`config.mk`:
```
export PLATFORM = asap7
export DESIGN_NAME = player_motion_ctrl
export DESIGN_NICKNAME = d
export VERILOG_FILES = /design/src/rtl/road_fighter_pkg.sv /design/src/rtl/speed_ctrl.sv /design/src/rtl/player_motion_ctrl.sv
export SDC_FILE = /design/constraint.sdc
export NUM_CORES = 1
export LEC_CHECK = 0
export ABC_AREA = 0
export BUFFER_PORTS_ARGS = -buffer_cell BUFx2_ASAP7_75t_R
export CAP_MARGIN = 20
export CORE_MARGIN = 1.5
export CORE_UTILIZATION = 58
export CORNER = BC
export DETAILED_ROUTE_END_ITERATION = 16
export PLACE_DENSITY_LB_ADDON = 0.15
export SYNTH_ARGS = -nofsm -noshare
export SYNTH_HDL_FRONTEND = slang
export SYNTH_SLANG_ARGS = --single-unit
```
`constraint.sdc`:
```
# times in ps, capacitances in fF
create_clock -name clk -period 420 [get_ports clk]
set_clock_uncertainty 10 [all_clocks]
set_input_delay 63 -clock clk [delete_from_list [all_inputs] [get_ports clk]]
set_output_delay 63 -clock clk [all_outputs]
set_load 1 [all_outputs]
```
`src/rtl/road_fighter_pkg.sv`:
```
// Shared types and constants for the road fighter player logic.
// Holds the motion state encoding, datapath widths and the default road borders.
package road_fighter_pkg;

  typedef enum logic [1:0] {
    ST_IDLE    = 2'd0,
    ST_MOVE    = 2'd1,
    ST_CRASH   = 2'd2,
    ST_RECOVER = 2'd3
  } motion_state_e;

  localparam int COORD_W       = 11;
  localparam int DIST_W        = 16;
  localparam int DEF_INITIAL_X = 303;
  localparam int DEF_INITIAL_Y = 400;
  localparam int DEF_X_MIN     = 210;
  localparam int DEF_X_MAX     = 360;

endpackage

```
`src/rtl/speed_ctrl.sv`:
```
// Next-frame speed for the player car.
// Braking takes precedence over accelerating; the result is clamped to [0, MAX_SPEED].
module speed_ctrl #(
  parameter int SPEED_W   = 5,
  parameter int MAX_SPEED = 15,
  parameter int ACCEL     = 1
) (
  input  logic [SPEED_W-1:0] speed,
  input  logic               accel_key,
  input  logic               brake_key,
  output logic [SPEED_W-1:0] speed_next
);

  localparam logic [SPEED_W:0] MAX_C = (SPEED_W+1)'(MAX_SPEED);
  localparam logic [SPEED_W:0] INC_C = (SPEED_W+1)'(ACCEL);
  localparam logic [SPEED_W:0] DEC_C = (SPEED_W+1)'(2 * ACCEL);

  logic [SPEED_W:0] wide_s;
  logic [SPEED_W:0] sum_s;

  // Saturating brake/accelerate step, one extra bit so the sum cannot wrap.
  always_comb begin
    wide_s     = {1'b0, speed};
    sum_s      = wide_s + INC_C;
    speed_next = speed;
    if (brake_key) begin
      if (wide_s > DEC_C) begin
        speed_next = SPEED_W'(wide_s - DEC_C);
      end else begin
        speed_next = {SPEED_W{1'b0}};
      end
    end else if (accel_key) begin
      if (sum_s < MAX_C) begin
        speed_next = SPEED_W'(sum_s);
      end else begin
        speed_next = SPEED_W'(MAX_C);
      end
    end else begin
      speed_next = speed;
    end
  end

endmodule

```
`src/rtl/player_motion_ctrl.sv`:
```
// Player car motion: lateral steering within the road, speed, distance,
// crash timeout and post-respawn invulnerability window.
module player_motion_ctrl
  import road_fighter_pkg::*;
#(
  parameter int INITIAL_X      = DEF_INITIAL_X,
  parameter int INITIAL_Y      = DEF_INITIAL_Y,
  parameter int X_MIN          = DEF_X_MIN,
  parameter int X_MAX          = DEF_X_MAX,
  parameter int X_SPEED        = 2,
  parameter int SPEED_W        = 5,
  parameter int MAX_SPEED      = 15,
  parameter int ACCEL          = 1,
  parameter int CRASH_SEC      = 3,
  parameter int RECOVER_FRAMES = 60
) (
  input  logic                      clk,
  input  logic                      resetN,
  input  logic                      startOfFrame,
  input  logic                      onesec,
  input  logic                      freeze,
  input  logic                      move_r_key,
  input  logic                      move_l_key,
  input  logic                      accel_key,
  input  logic                      brake_key,
  input  logic                      collision,
  output logic signed [COORD_W-1:0] topLeftX,
  output logic signed [COORD_W-1:0] topLeftY,
  output logic [SPEED_W-1:0]        speed,
  output logic [DIST_W-1:0]         distance,
  output logic                      totalCollision,
  output logic                      invulnerable
);

  localparam int CRASH_W = $clog2(CRASH_SEC + 1);
  localparam int REC_W   = $clog2(RECOVER_FRAMES + 1);

  localparam logic signed [COORD_W-1:0] INIT_X_C = COORD_W'(INITIAL_X);
  localparam logic signed [COORD_W-1:0] INIT_Y_C = COORD_W'(INITIAL_Y);
  localparam logic signed [COORD_W-1:0] X_MIN_C  = COORD_W'(X_MIN);
  localparam logic signed [COORD_W-1:0] X_MAX_C  = COORD_W'(X_MAX);
  localparam logic signed [COORD_W-1:0] X_STEP_C = COORD_W'(X_SPEED);
  localparam logic [CRASH_W-1:0]        CRASH_END_C = CRASH_W'(CRASH_SEC);
  localparam logic [CRASH_W-1:0]        CRASH_ONE_C = CRASH_W'(1);
  localparam logic [REC_W-1:0]          REC_END_C   = REC_W'(RECOVER_FRAMES);
  localparam logic [REC_W-1:0]          REC_ONE_C   = REC_W'(1);

  motion_state_e             state_r, state_s;
  logic signed [COORD_W-1:0] x_r, x_s, x_right_s, x_left_s;
  logic [SPEED_W-1:0]        speed_r, speed_s, speed_step_s;
  logic [DIST_W-1:0]         dist_r, dist_s;
  logic [CRASH_W-1:0]        crash_cnt_r, crash_cnt_s;
  logic [REC_W-1:0]          frame_cnt_r, frame_cnt_s;
  logic                      right_req_s, left_req_s, border_s;

  speed_ctrl #(
    .SPEED_W  (SPEED_W),
    .MAX_SPEED(MAX_SPEED),
    .ACCEL    (ACCEL)
  ) u_speed_ctrl (
    .speed     (speed_r),
    .accel_key (accel_key),
    .brake_key (brake_key),
    .speed_next(speed_step_s)
  );

  // Steering request and border check; a stationary car cannot steer.
  always_comb begin
    right_req_s = move_r_key & ~move_l_key & (speed_r != {SPEED_W{1'b0}});
    left_req_s  = move_l_key & ~move_r_key & (speed_r != {SPEED_W{1'b0}});
    x_right_s   = x_r + X_STEP_C;
    x_left_s    = x_r - X_STEP_C;
    border_s    = (right_req_s & (x_right_s > X_MAX_C)) |
                  (left_req_s  & (x_left_s  < X_MIN_C));
  end

  // Next-state and datapath update; a crash always pre-empts the frame update.
  always_comb begin
    state_s     = state_r;
    x_s         = x_r;
    speed_s     = speed_r;
    dist_s      = dist_r;
    crash_cnt_s = crash_cnt_r;
    frame_cnt_s = frame_cnt_r;
    case (state_r)
      ST_IDLE: begin
        x_s     = INIT_X_C;
        speed_s = {SPEED_W{1'b0}};
        if (startOfFrame) begin
          state_s = ST_MOVE;
        end else begin
          state_s = ST_IDLE;
        end
      end
      ST_MOVE, ST_RECOVER: begin
        if (((state_r == ST_MOVE) && collision) || (startOfFrame && border_s)) begin
          state_s     = ST_CRASH;
          speed_s     = {SPEED_W{1'b0}};
          crash_cnt_s = {CRASH_W{1'b0}};
        end else if (startOfFrame) begin
          dist_s  = dist_r + DIST_W'(speed_r);
          speed_s = speed_step_s;
          if (right_req_s) begin
            x_s = x_right_s;
          end else if (left_req_s) begin
            x_s = x_left_s;
          end else begin
            x_s = x_r;
          end
          if (state_r == ST_RECOVER) begin
            frame_cnt_s = frame_cnt_r + REC_ONE_C;
            if (frame_cnt_s == REC_END_C) begin
              state_s = ST_MOVE;
            end else begin
              state_s = ST_RECOVER;
            end
          end else begin
            state_s = ST_MOVE;
          end
        end else begin
          state_s = state_r;
        end
      end
      ST_CRASH: begin
        // Exit uses the count before any increment arriving in the same cycle.
        if (startOfFrame && (crash_cnt_r == CRASH_END_C)) begin
          state_s     = ST_RECOVER;
          x_s         = INIT_X_C;
          frame_cnt_s = {REC_W{1'b0}};
        end else if (onesec && (crash_cnt_r != CRASH_END_C)) begin
          crash_cnt_s = crash_cnt_r + CRASH_ONE_C;
        end else begin
          crash_cnt_s = crash_cnt_r;
        end
      end
      default: begin
        state_s = ST_IDLE;
      end
    endcase
  end

  // State registers; freeze holds everything and drops pulses.
  always_ff @(posedge clk or negedge resetN) begin
    if (!resetN) begin
      state_r     <= ST_IDLE;
      x_r         <= INIT_X_C;
      speed_r     <= {SPEED_W{1'b0}};
      dist_r      <= {DIST_W{1'b0}};
      crash_cnt_r <= {CRASH_W{1'b0}};
      frame_cnt_r <= {REC_W{1'b0}};
    end else if (!freeze) begin
      state_r     <= state_s;
      x_r         <= x_s;
      speed_r     <= speed_s;
      dist_r      <= dist_s;
      crash_cnt_r <= crash_cnt_s;
      frame_cnt_r <= frame_cnt_s;
    end
  end

  assign topLeftX       = x_r;
  assign topLeftY       = INIT_Y_C;
  assign speed          = speed_r;
  assign distance       = dist_r;
  assign totalCollision = (state_r == ST_CRASH);
  assign invulnerable   = (state_r == ST_RECOVER);

endmodule

```
# Word-level counts from Yosys, hierarchy flattened
# Index checks and enable logic that the tools add are counted.
dict set report classes {
  addsub 7
  magnitude_cmp 4
  eq_ne 16
  muxes 29
  n_bitwise 11
  reduce_logical 16
}
# op n
set op_table {}
lappend op_table {{11-bit 2-to-1 mux} 5}
lappend op_table {{11-bit one-hot mux with 3 select lines} 1}
lappend op_table {{5-bit 2-to-1 mux} 6}
lappend op_table {{6-bit 2-to-1 mux} 4}
lappend op_table {{16-bit by 5-bit adder with 16-bit output} 1}
lappend op_table {{2-bit 2-to-1 mux} 8}
lappend op_table {{2-bit inequality test (second input constant)} 6}
lappend op_table {{6-bit one-hot mux with 2 select lines} 1}
lappend op_table {{11-bit by 3-bit adder with 11-bit output (second input constant)} 1}
lappend op_table {{11-bit by 10-bit greater-than comparator with 1-bit output (second input constant)} 1}
lappend op_table {{11-bit by 9-bit < comparator with 1-bit output (second input constant)} 1}
lappend op_table {{11-bit by 3-bit subtractor with 11-bit output (second input constant)} 1}
lappend op_table {{5-bit one-hot mux with 2 select lines} 1}
lappend op_table {{5-bit AND reduction} 2}
lappend op_table {{4-bit AND reduction} 2}
lappend op_table {{5-bit by 1-bit adder with 6-bit output (second input constant)} 1}
lappend op_table {{6-bit by 1-bit adder with 6-bit output (second input constant)} 1}
lappend op_table {{1-bit AND} 6}
lappend op_table {{2-bit == test (second input constant)} 3}
lappend op_table {{6-bit == test (second input constant)} 1}
lappend op_table {{6-bit by 4-bit < comparator with 1-bit output (second input constant)} 1}
lappend op_table {{3-bit inequality test (second input constant)} 2}
lappend op_table {{2-bit one-hot mux with 3 select lines} 1}
lappend op_table {{6-bit AND reduction} 1}
lappend op_table {{other kinds (17)} 25}
dict set report totals {
  ff_bits 42
  in_bits 10
  out_inout_bits 45
  word_cells 89
}

# Depth between registers and ports, before layout
# Gate-level depths: netlist of run 1.
dict set report depth {
  ltp_word 9
  ltp_mapped 13
  mapped_depth_nobuf 12
}

# Modules after synthesis
# From an unflattened synthesis of run 1, not the netlist that was laid out.
dict set report unflattened {
  hier_cells 339
  hier_area_um2 43.871
}
# mod n_inst cells_each area_per_inst_um2 seq_area_each_um2
set modules_own_cells {}
lappend modules_own_cells {player_motion_ctrl 1 304 40.591 15.921}
lappend modules_own_cells {speed_ctrl 1 35 3.280 0.000}

# Worst setup path after synthesis of run 1
# No wires, ideal clock.
dict set report synth_path {
  path_type {register to register}
  from {register speed_r[1] (netlist: speed[1])}
  to {register dist_r[15] (netlist: distance[15])}
  setup_time_ps 15.2
  arrival_ps 306.7
  required_ps 394.8
  setup_slack_ps 88.1
  path_stages_with_launch 14
  path_buffers 1
  synth_period_minus_slack_ps 331.9
  path_cell_list {DFFASRHQNx1 BUFx6f INVx1 FAx1 INVx1 FAx1 INVx1 FAx1 INVx1 FAx1 OR5x1 OR5x1 OR5x1 XNOR2x1}
}
dict set report synth_via {
  elab_chain_len 8
  word_cells_on_any_way 11
  classes_between {1 x add/sub; 6 x bitwise; 4 x reduce/logical}
}
# item line
set synth_lines {}
lappend synth_lines {{start, declared} player_motion_ctrl.sv:50} ;# logic [SPEED_W-1:0] speed_r, speed_s, speed_step_s;
lappend synth_lines {{start signal, assigned} player_motion_ctrl.sv:147} ;# speed_r <= {SPEED_W{1'b0}};
lappend synth_lines {{start signal, assigned} player_motion_ctrl.sv:154} ;# speed_r <= speed_s;
lappend synth_lines {{5-bit nonzero test} {player_motion_ctrl.sv:69, player_motion_ctrl.sv:70}}
lappend synth_lines {{1-bit AND, on equally long branches} {player_motion_ctrl.sv:69, player_motion_ctrl.sv:70}}
lappend synth_lines {{1-bit AND, on equally long branches} {player_motion_ctrl.sv:73, player_motion_ctrl.sv:74}}
lappend synth_lines {{1-bit OR} player_motion_ctrl.sv:73} ;# border_s = (right_req_s & (x_right_s > X_MAX_C)) |
lappend synth_lines {{1-bit logical AND} player_motion_ctrl.sv:96} ;# if (((state_r == ST_MOVE) && collision) || (startOfFrame && border_s)) begin
lappend synth_lines {{1-bit logical OR} player_motion_ctrl.sv:96}
lappend synth_lines {{1-bit inverter (no line)} --}
lappend synth_lines {{4-bit AND reduction (no line)} --}
lappend synth_lines {{end signal, assigned} player_motion_ctrl.sv:148} ;# dist_r <= {DIST_W{1'b0}};
lappend synth_lines {{end signal, assigned} player_motion_ctrl.sv:155} ;# dist_r <= dist_s;
lappend synth_lines {{end, declared} player_motion_ctrl.sv:51} ;# logic [DIST_W-1:0] dist_r, dist_s;
# Parallel ways exist; a longest one is shown, timed or not.
# A chain may end at the register's enable or synchronous reset.

# Final worst setup path of run 1
# Same ends and word-level chain as after synthesis.

==> results of run 1 <==
==> stage by stage <==
step	hold WS (ps)	utilization, %	setup WS [ps]
finish	26.0	68.2	55.6
global placement	30.0	67.2	67.3
floorplan	27.2	-	88.1
global route	23.6	68.2	41.2
CTS	24.7	68.2	56.2
detailed placement	29.9	67.2	62.4
==> power groups by stage <==
stage / clock [uW] / combinational (uW) / sequential, uW
4_1_cts: 91.6 / 491 / 279
3_5_place_dp: 0 / 489 / 283
3_3_place_gp: 0 / 484 / 281
2_1_floorplan: 0 / 458 / 255
5_1_grt: 95.8 / 515 / 284
6_report: 91.3 / 490 / 279
==> Yosys cell counts, drive strengths merged (8+ instances only) <==
cell type,count,area share (%)
AND3,9,1.8
AND4,13,3.0
AO21,14,2.8
BUF,27,5.6
DFFASRHQN,42,36
INV,63,6.3
NAND2,23,4.8
NOR2,17,3.4
OA21,12,2.8
OA211,11,2.9
OR2,9,1.8
OR3,25,5.0
OR4,8,1.9
XNOR2,14,5.2
==> registers in the layout (all words and copies together), names as in the netlist <==
signal and cells:
topLeftX 11, speed 5, distance 16, frame_cnt_r 6
crash_cnt_r 2, state_r 2
==> metal layers <==
| metal | vias to the layer above | share of wire (%) | routed length (um) |
|---|---|---|---|
| M1 | 1243 | - | - |
| M2 | 1765 | 36 | 310 |
| M3 | 212 | 50 | 429 |
| M4 | 33 | 10 | 89 |
| M5 | 0 | 3.7 | 32 |
| M6 | 0 | 0 | 0 |
| M7 | - | 0 | 0 |
==> path summary, 6_finish.rpt <==
kind	end	slack, ps	cells past startpoint
worst max register to register	distance[15]	56	12
worst max-delay path	distance[15]	56	12
worst min register to register	crash_cnt_r[1]	30	1
min in group asynchronous	frame_cnt_r[0]	33	1
max in group asynchronous	topLeftX[2]	311	1
worst min-delay path	state_r[0]	26	3
==> worst max-delay path: stages (launching register included) <==
cell	delay (ps)
DFFASRHQNx1	66
INVx1	34
FAx1	18
INVx1	13
FAx1	15
INVx1	13
FAx1	15
INVx1	13
FAx1	23
OR5x1	39
OR5x1	44
OR5x1	39
XNOR2x1	10
==> final cells by class <==
| type | instances | area [um^2] | share of cell area (%) |
|---|---|---|---|
| Tie cell | 53 | 2.32 | 4.67 |
| Timing Repair Buffer | 44 | 3.22 | 6.49 |
| Clock buffer | 6 | 0.598 | 1.20 |
| Clock inverter | 2 | 0.175 | 0.352 |
| Multi-Input combinational cell | 211 | 22.8 | 46.0 |
| Inverter | 63 | 2.76 | 5.55 |
| Sequential cell | 42 | 15.9 | 32.1 |
| Tap cell | 62 | 1.81 | 3.64 |
==> layout by cell type, fill, tap and decap left out, types with 4 or more instances in the layout <==
cell	count
OA21x2	12
AND2x2	7
NAND2x1	21
BUFx2	48
DFFASRHQNx1	42
TIEHIx1	45
OR5x1	7
AND3x1	9
FAx1	4
OR2x2	9
AOI21x1	6
NOR2x1	17
TIELOx1	8
AO22x1	4
OR4x1	7
OR3x1	24
OA211x2	11
AO21x1	14
INVx1	63
AO32x1	5
AND4x1	13
OAI21x1	7
XNOR2x2	12
==> logic make-up (layout without fill, tap and decap cells) <==
family          count (synthesis)  count (layout)  synth area share, %
simple gates                  122             122                 26.3
xor+xnor                       15              15                 5.52
buf+inv                        90             115                 11.9
flops                          42              42                 36.1
fa+ha+maj                       4               4                 1.85
other cells                     2              53                0.198
compound gates                 70              70                 18.2
==> impl_results.md, run 1 <==
* Crit path time final at roughly 360 ps
* Final setup vio count at 0
* Fin nets at 434
* DP HPWL at ~650 um
* Die H at between 10 and 15 um
* # rows at 31
* # Post-CTS Setup Buffers at 0
* First-pass GRT wire length at ~1.4 mm
* Pwr Total at 861 uW
* Yosys Warn Count at 1
* Final Wtd Congestion at about 0.56
* CP Launch Type: register
* Largest net degree at the start of global routing at 43
* Design Area, Final at 49.6 um^2
* Max-slew violation count at 0
* Diodes inserted at 0
* Worst hold start: startOfFrame
* IO buf count at 43
* Clock Sinks at 42
* Drt wl/cell at 1.78 um
* M2 usage at 16.7%
* Slew Limit Headroom at a little under three fifths
* Total global routing overflow at 0
* CP startpoint: speed[1]
* Net Sw Frac at 44.8%
* Worst-Margin Slew at 142 ps
* Combinational Power Share at between 50% and 60%
* Synth Flop Type: DFFASRHQNx1
* Vias in the first global route at roughly 3000
* Register area share after synthesis at between 30 and 40%
* Post-CTS Hold Buffers at 0
* Cell Area, Placed at 48.9 um^2
* Die ar. at roughly 140 um^2
* Tcrit/Tclk final at approximately 87%
* Fillers at between 400 and 500
* Clk buf depth at 2
* Int Pwr at 475 uW
* Clk Latency, worst-skew pair at roughly 42 ps
* DR vias at approximately 3300
* Worst EP required at about 440 ps
* Pwr/cell area at 17300 nW/um^2
* Hold Fails Final Rpt at 0
* Leak pwr at 0.0255 uW
* Max-cap violation count at 0
* Clock power share at 10.6%
* Drc violations at 0
* Core area at about 73 um^2
* TritonCTS clock tree: built
* RSZ-0062 raised after global routing: false
* DR pass1 iterations at 4
* Global-route usage over all layers at under 10%
* Max FO, Critical Path at 9
* GRT busiest layer: M2
* Post-CTS Resized at 0
* Post-Syn Area at roughly 44 um^2
* CTS root buf: BUFx2
* Async S/R FF share, synth at 100%
* Post-route insts no fill at 483
* I/O pins at 55
* NetSw at 386 uW
* Share of layout cells above drive strength 1 at roughly a quarter
* Post-synthesis cell type count at 38
* Detailed Route Iter0 Violations at 92
* TNS Setup at 0 ps
* Vias per inst at between 6 and 7
* Crit Path Category: register to register
* M4 usage at 2.51%
* Dpl cells at 475
* Peak supply drop at around 3.5 mV
* Layout area overhead at 12.6%
* TritonCTS Buffers at 5
* CTS H-tree depth at 2
* Die Width at roughly 12 um
* GR Util M3 at between 10% and 20%
* Max frequency at 2.74 GHz
* Yosys reg bits at 42
* Status: finished, final reports clean
* Syn Inst Count at about 350
* Final ANT Viol Nets at 0
* Routed WL at between 800 and 900 um
* Clock transition at path regs at 31 ps
* Hold Path Class: input pin to register
* Initial Util at between 60% and 70%
* Seq pwr share at 32.5%
* Syn Area/Cell at 0.128 um^2
* Setup crit end kind: register
* WP data arrival at between 300 and 400 ps
* FF-to-FF Start: speed[1]
Note: power is estimated with default switching activity, not from simulation.
==> inputs of run 2 (changes only) <==
- CORE_UTILIZATION: 58 -> 52
- CTS_CLUSTER_DIAMETER: default -> 30
- GPL_ROUTABILITY_DRIVEN: default -> 0
- clock period: 420 -> 320 ps (I/O delays scaled with it)
==> impl_results.md, run 2 (synthesized netlist as in run 1, its figures left out) <==
* Total global routing overflow at 0 (unchanged)
* Clock Sinks at 42 (unchanged)
* Initial Util at 53.9% (was 60.6%)
* DR vias at 3311 (was 3253)
* Worst-Margin Slew at 153 ps (was 142 ps)
* Fillers at 495 (was 436)
* Worst path slowest cell: DFFASRHQNx1 (unchanged)
* Largest stage delay, worst path at 50 ps (was 66 ps)
* Hold Path Class: input pin to register (unchanged)
* Largest net degree at the start of global routing at 43 (unchanged)
* Final setup vio count at 0 (unchanged)
* Die ar. at 149 um^2 (was 137 um^2)
* Core area at 81.8 um^2 (was 72.8 um^2)
* M4 routed WL at 71 um (was 89 um)
* Vias in the first global route at 3193 (was 3029)
* TNS Setup at 0 ps (unchanged)
* First-pass GRT wire length at 1.45 mm (was 1.40 mm)
* CP Launch Type: register (unchanged)
* Die H at 12.2 um (was 11.7 um)
* Post-layout util at 62.2% (was 68.2%)
* Final ANT Viol Nets at 0 (unchanged)
* Clock transition at path regs at 34 ps (was 31 ps)
* Max FO, Critical Path at 3 (was 9)
* CTS H-tree depth at 2 (unchanged)
* Most used cell, CP: FAx1
* M2 wire length at 322 um (was 310 um)
* CP bufs+invs at 3 (was 4)
* IO buf count at 43 (unchanged)
* Design Area, Final at 50.9 um^2 (was 49.6 um^2)
* Clk Latency, worst-skew pair at 43 ps (was 42 ps)
* Setup crit end kind: register (unchanged)
* Detailed Route Iter0 Violations at 126 (was 92)
* Leak pwr at 0.0267 uW (was 0.0255 uW)
* DP HPWL at 666 um (was 654 um)
* NetSw at 514 uW (was 386 uW)
* Crit Path Category: register to register (unchanged)
* Clock power share at 9.3% (was 10.6%)
* Combinational Power Share at 59.6% (was 56.9%)
* Tcrit/Tclk final at 96.1% (was 86.8%)
* CTS root buf: BUFx2 (unchanged)
* Hold Fails Final Rpt at 0 (unchanged)
* Status: finished, final reports clean (unchanged)
* Routed WL at 869 um (was 861 um)
* Share of layout cells above drive strength 1 at 28.2% (was 25.9%)
* Vias per inst at 6.65 (was 6.73)
* Most frequent cells in the layout: 61 x INVx1, 48 x BUFx2, 45 x TIEHIx1 (was 63 x INVx1, 48 x BUFx2, 45 x TIEHIx1)
* WP data arrival at 329 ps (was 383 ps)
* CP Cell Sequence: NOR2x1 -> FAx1 -> INVx1 -> FAx1 -> INVx1 -> FAx1 -> INVx1 -> FAx1 -> OR5x1 -> OR5x1 -> OR3x1 -> XNOR2x2 (was INVx1 -> FAx1 -> INVx1 -> FAx1 -> INVx1 -> FAx1 -> INVx1 -> FAx1 -> OR5x1 -> OR5x1 -> OR5x1 -> XNOR2x1)
* TritonCTS clock tree: built (unchanged)
* Layout area overhead at 15.3% (was 12.6%)
* Top delay family on crit path: simple AND/OR/NAND/NOR gates (unchanged)
* Fin nets at 445 (was 434)
* Max frequency at 3.25 GHz (was 2.74 GHz)
* Max-cap violation count at 0 (unchanged)
* Pwr/cell area at 22400 nW/um^2 (was 17300 nW/um^2)
* Int Pwr at 626 uW (was 475 uW)
* Crit path time final at 307 ps (was 364 ps)
* Cell Area, Placed at 49.8 um^2 (was 48.9 um^2)
* Clk buf depth at 2 (unchanged)
* Diodes inserted at 0 (unchanged)
* WL M3 at 447 um (was 429 um)
* Seq pwr share at 31.0% (was 32.5%)
* Peak supply drop at 4.97 mV (was 3.53 mV)
* DR pass1 iterations at 4 (unchanged)
* Most common cell after layout, fill and taps aside: INVx1 (unchanged)
* Drc violations at 0 (unchanged)
* Global-route usage over all layers at 7.16% (was 7.66%)
* RSZ-0062 raised after global routing: false (unchanged)
* I/O pins at 55 (unchanged)
* TritonCTS Buffers at 5 (unchanged)
* Net Sw Frac at 45.1% (was 44.8%)
* Max-slew violation count at 0 (unchanged)
* Max reg flops at 16 (unchanged)
* Slew Limit Headroom at 52.1% (was 55.6%)
* # rows at 33 (was 31)
* Drt wl/cell at 1.74 um (was 1.78 um)
* Die Width at 12.2 um (was 11.7 um)
* Worst EP required at 341 ps (was 439 ps)
[run 2: cell types whose count changed in the layout (fill, tap and decap cells not counted), sizes merged]
cell / before / now
CKINVDC: 0 / 1
BUF: 50 / 60
[run 2: what timing repair did]
action,4_1_cts,5_1_grt
gates resized for setup,0,1
pin swaps,1,2
setup buffers,1,1
hold buffers,0,0
endpoints found under the setup margin,2,4
[run 2: path summary, 6_finish.rpt]
kind                           startpoint             end  slack (ps)  cells after the start
hold reg to reg            crash_cnt_r[1]  crash_cnt_r[1]          30                      1
min in group asynchronous          resetN  frame_cnt_r[5]          16                      1
max in group asynchronous          resetN     topLeftX[5]         219                      1
setup / recovery                 speed[0]    distance[13]          13                     12
setup reg to reg                 speed[0]    distance[13]          13                     12
hold / removal               startOfFrame      state_r[0]          10                      3
[run 2: through the flow]
| stage | setup slack [ps] | total power [uW] | hold slack, ps | std cells |
|---|---|---|---|---|
| 6_report | 12.6 | 1140 | 9.52 | 498 |
| 4_1_cts | 0.427 | 1140 | 8.91 | 497 |
| 3_5_place_dp | 3.60 | 1030 | 29.8 | 488 |
| 5_1_grt | 0.481 | 1190 | 6.95 | 498 |
| 2_1_floorplan | 2.94 | 938 | 12.2 | 396 |
| 3_3_place_gp | 8.10 | 1020 | 30.0 | 488 |
[run 2: worst reg2reg max path, delay by kind of cell, from the launching register on]
kind	cells	stage delay (ps)
buffers and inverters	3	39
and+or+nand+nor	4	112
DFF	1	50
adders and majority gates	4	64
xor gates and xnor gates	1	22
[run 2: power groups by stage]
stage	combinational [uW]	sequential [uW]	clock, uW
finish	680	354	106
global route	716	360	113
CTS	676	353	108
detailed placement	672	359	0
global placement	666	358	0
floorplan	603	334	0
[run 2: layout make-up]
type,instances,area (um^2),share of cell area (%)
Multi-Input combinational cell,211,22.8,44.9
Sequential cell,42,15.9,31.3
Timing Repair Buffer,55,4.18,8.23
Inverter,63,2.80,5.50
Tie cell,53,2.32,4.56
Tap cell,66,1.92,3.78
Clock inverter,3,0.496,0.975
Clock buffer,5,0.365,0.717
[run 2: metal layers]
layer	part of all wire [%]	GRT usage, %
M3	51	15.5
M7	0	0
M2	37	15.3
M4	8.2	1.78
M5	3.2	2.03
M6	0	0
==> inputs of run 3 (changes only) <==
- CORE_UTILIZATION: 52 -> 45
- SYNTH_HIERARCHICAL: default -> 1
- SYNTH_MINIMUM_KEEP_SIZE: default -> 0
==> impl_results.md, run 3 <==
* Yosys reg bits at 42 (unchanged)
* CP Launch Type: register (unchanged)
* Combinational Power Share at 55.6% (was 59.6%)
* DR vias at 3347 (was 3311)
* IO buf count at 43 (unchanged)
* Max FO, Critical Path at 5 (was 3)
* TritonCTS Buffers at 5 (unchanged)
* CTS H-tree depth at 2 (unchanged)
* Layout area overhead at 15.9% (was 15.3%)
* Initial Util at 45.9% (was 53.9%)
* Seq pwr share at 32.4% (was 31.0%)
* Fillers at 560 (was 495)
* CP bufs+invs at 2 (was 3)
* NetSw at 428 uW (was 514 uW)
* Int Pwr at 583 uW (was 626 uW)
* Die ar. at 166 um^2 (was 149 um^2)
* Syn Inst Count at 339 (was 345)
* Most frequent cells in the layout: 56 x INVx1, 48 x BUFx2, 45 x TIEHIx1 (was 61 x INVx1, 48 x BUFx2, 45 x TIEHIx1)
* WP data arrival at 331 ps (was 329 ps)
* Fin nets at 437 (was 445)
* Core area at 95.5 um^2 (was 81.8 um^2)
* Crit path time final at 311 ps (was 307 ps)
* TNS Setup at 0 ps (unchanged)
* Global-route usage over all layers at 6.62% (was 7.16%)
* Yosys Warn Count at 33 (was 1)
* Post-synth top cells: 56 x INVx1, 42 x DFFASRHQNx1, 24 x AND3x1 (was 63 x INVx1, 42 x DFFASRHQNx1, 24 x OR3x1)
* Hold Path Class: input pin to async pin (was input pin to register)
* WP depth at 11 (was 12)
* Pwr/cell area at 19900 nW/um^2 (was 22400 nW/um^2)
* Post-synthesis cell type count at 37 (was 38)
* Reg2reg path depth at 11 (was 12)
* Yosys top cell area share at 36.3% (was 36.1%)
* Area occupied by multi-input gates at 22.8 um^2 (about the same)
* # rows at 36 (was 33)
* M4 routed WL at 88 um (was 71 um)
* M2 wire length at 336 um (was 322 um)
* R2R Path End: distance[14] (was distance[13])
* Routed WL at 894 um (was 869 um)
* Storage element area at 15.9 um^2 (unchanged)
* Dpl cells at 489 (was 488)
* CTS root buf: BUFx2 (unchanged)
* Syn Area/Cell at 0.129 um^2 (was 0.128 um^2)
* Synth top area cells: DFFASRHQNx1 36%, INVx1 5.6%, AND3x1 4.8% (was DFFASRHQNx1 36%, INVx1 6.3%, OR3x1 4.8%)
* Post-Syn Area at 43.9 um^2 (was 44.1 um^2)
* Worst path slowest cell: DFFASRHQNx1 (unchanged)
* Max reg flops at 16 (unchanged)
* Largest stage delay, worst path at 49 ps (was 50 ps)
* RSZ-0062 raised after global routing: false (unchanged)
* Simple-gate share of the synthesized area at 23.3% (was 26.3%)
* DR pass1 iterations at 3 (was 4)
* Hold Fails Final Rpt at 0 (unchanged)
* Vias in the first global route at 3081 (was 3193)
* Top delay family on crit path: simple AND/OR/NAND/NOR gates (unchanged)
* R2r setup slk at 9 ps (was 13 ps)
* Slew Limit Headroom at 53.7% (was 52.1%)
* First-pass GRT wire length at 1.45 mm (about the same)
* Worst EP required at 340 ps (was 341 ps)
* CP startpoint: speed[0] (unchanged)
* # Post-CTS Setup Buffers at 0 (was 1)
* Die Width at 12.9 um (was 12.2 um)
* Termination of the worst setup path: distance[14] (was distance[13])
* TritonCTS clock tree: built (unchanged)
* Vias per inst at 6.73 (was 6.65)
* Clk Latency, worst-skew pair at 42 ps (was 43 ps)
* Post-synthesis compound-gate area fraction at 19.6% (was 18.2%)
* Clock transition at path regs at 33 ps (was 34 ps)
* Most common cell in the netlist: INVx1 (unchanged)
* Final ANT Viol Nets at 0 (unchanged)
* CP Cell Sequence: OR2x2 -> MAJx2 -> MAJx2 -> INVx1 -> FAx1 -> INVx1 -> FAx1 -> OR4x1 -> OR4x1 -> OR5x1 -> XNOR2x2 (was NOR2x1 -> FAx1 -> INVx1 -> FAx1 -> INVx1 -> FAx1 -> INVx1 -> FAx1 -> OR5x1 -> OR5x1 -> OR3x1 -> XNOR2x2)
* I/O pins at 55 (unchanged)
* Final setup vio count at 0 (unchanged)
* Synth Flop Type: DFFASRHQNx1 (unchanged)
* Adder-cell share of the synthesized area at 1.99% (was 1.85%)
* Net Sw Frac at 42.3% (was 45.1%)
* DP HPWL at 675 um (was 666 um)
* Setup crit end kind: register (unchanged)
* Leak pwr at 0.0275 uW (was 0.0267 uW)
* Async S/R FF share, synth at 100% (unchanged)
* Clk buf depth at 2 (unchanged)
* Synth area leader: DFFASRHQNx1 (unchanged)
* Share of layout cells above drive strength 1 at 27.5% (was 28.2%)
* Post-CTS Resized at 0 (unchanged)
* Clock power share at 12.0% (was 9.3%)
* Clock Sinks at 42 (unchanged)
* Worst-Margin Slew at 148 ps (was 153 ps)
* Largest family of logic cells by synthesized area: simple AND/OR/NAND/NOR gates (unchanged)
* Drc violations at 0 (unchanged)
* XOR/XNOR share of the synthesized area at 7.15% (was 5.52%)
* Total global routing overflow at 0 (unchanged)
* Register area share after synthesis at 36.3% (was 36.1%)
* Max frequency at 3.22 GHz (was 3.25 GHz)
* Tcrit/Tclk final at 97.1% (was 96.1%)
* Status: finished, final reports clean (unchanged)
* Most common cell after layout, fill and taps aside: INVx1 (unchanged)
* Drt wl/cell at 1.80 um (was 1.74 um)
* Post-route insts no fill at 497 (was 498)
* Peak supply drop at 5.73 mV (was 4.97 mV)
* WL M3 at 447 um (unchanged)
* Post-CTS Hold Buffers at 0 (unchanged)
* Max-cap violation count at 0 (unchanged)
* Largest net degree at the start of global routing at 43 (unchanged)
* Detailed Route Iter0 Violations at 120 (was 126)
* FF-to-FF Start: speed[0] (unchanged)
* Crit Path Category: register to register (unchanged)
* Diodes inserted at 0 (unchanged)
* Max-slew violation count at 0 (unchanged)
* Die H at 12.9 um (was 12.2 um)
==> run 3: kinds of logic after synthesis <==
group | Yosys count
buffers and inverters | 86
adder cells (fa/ha/maj) | 5
AND/OR/NAND/NOR | 107
AO/OA/AOI/OAI | 78
other | 2
XOR/XNOR | 19
flip-flops | 42
==> run 3: metrics by stage <==
| step | power [uW] | setup slack (ps) | util (%) | hold WS [ps] | instance area [um^2] |
|---|---|---|---|---|---|
| final | 1010 | 9.20 | 53.2 | 18.8 | 50.8 |
| after global routing | 1050 | 2.98 | 53.2 | 18.3 | 50.8 |
| after CTS | 1010 | 10.3 | 53.2 | 19.8 | 50.8 |
| after detailed placement | 895 | 15.1 | 52.4 | 29.4 | 50.0 |
| after global placement | 891 | 17.0 | 52.4 | 28.9 | 50.0 |
| after floorplan | 799 | 9.35 | - | 12.2 | 46.1 |
==> run 3: final cells by class <==
cell class	instances	share of cell area [%]
well taps	72	4.13
clock buffers	6	1.18
tie cells	53	4.56
clock inverters	2	0.373
flip-flops and latches	42	31.3
inverters	56	4.82
multi-input cells	209	44.9
repair buffers	57	8.69
==> run 3: metal layers <==
layer | global-route usage [%] | vias to the layer above | share of wire, %
M6 | 0 | 0 | 0
M3 | 13.7 | 199 | 50
M7 | 0 | - | 0
M2 | 14.5 | 1858 | 38
M4 | 2.43 | 37 | 9.8
M1 | - | 1253 | -
M5 | 1.56 | 0 | 2.5
==> run 3: power by group through the flow <==
stage	Combinational (uW)	Sequential, uW	Clock (uW)
after floorplan	493	307	0
after global placement	559	332	0
after detailed placement	561	333	0
after CTS	563	327	124
after global routing	591	333	129
final	562	328	122
==> run 3: worst min-delay path by stage <==
stage,end,startpoint,depth (start not counted),slack [ps]
global route,crash_cnt_r[0],onesec,3,18
CTS,crash_cnt_r[0],onesec,3,20
floorplan,topLeftX[0],resetN,0,12
finish,topLeftX[6],resetN,1,19
global placement,distance[4],distance[4],1,29
detailed placement,distance[4],distance[4],1,29
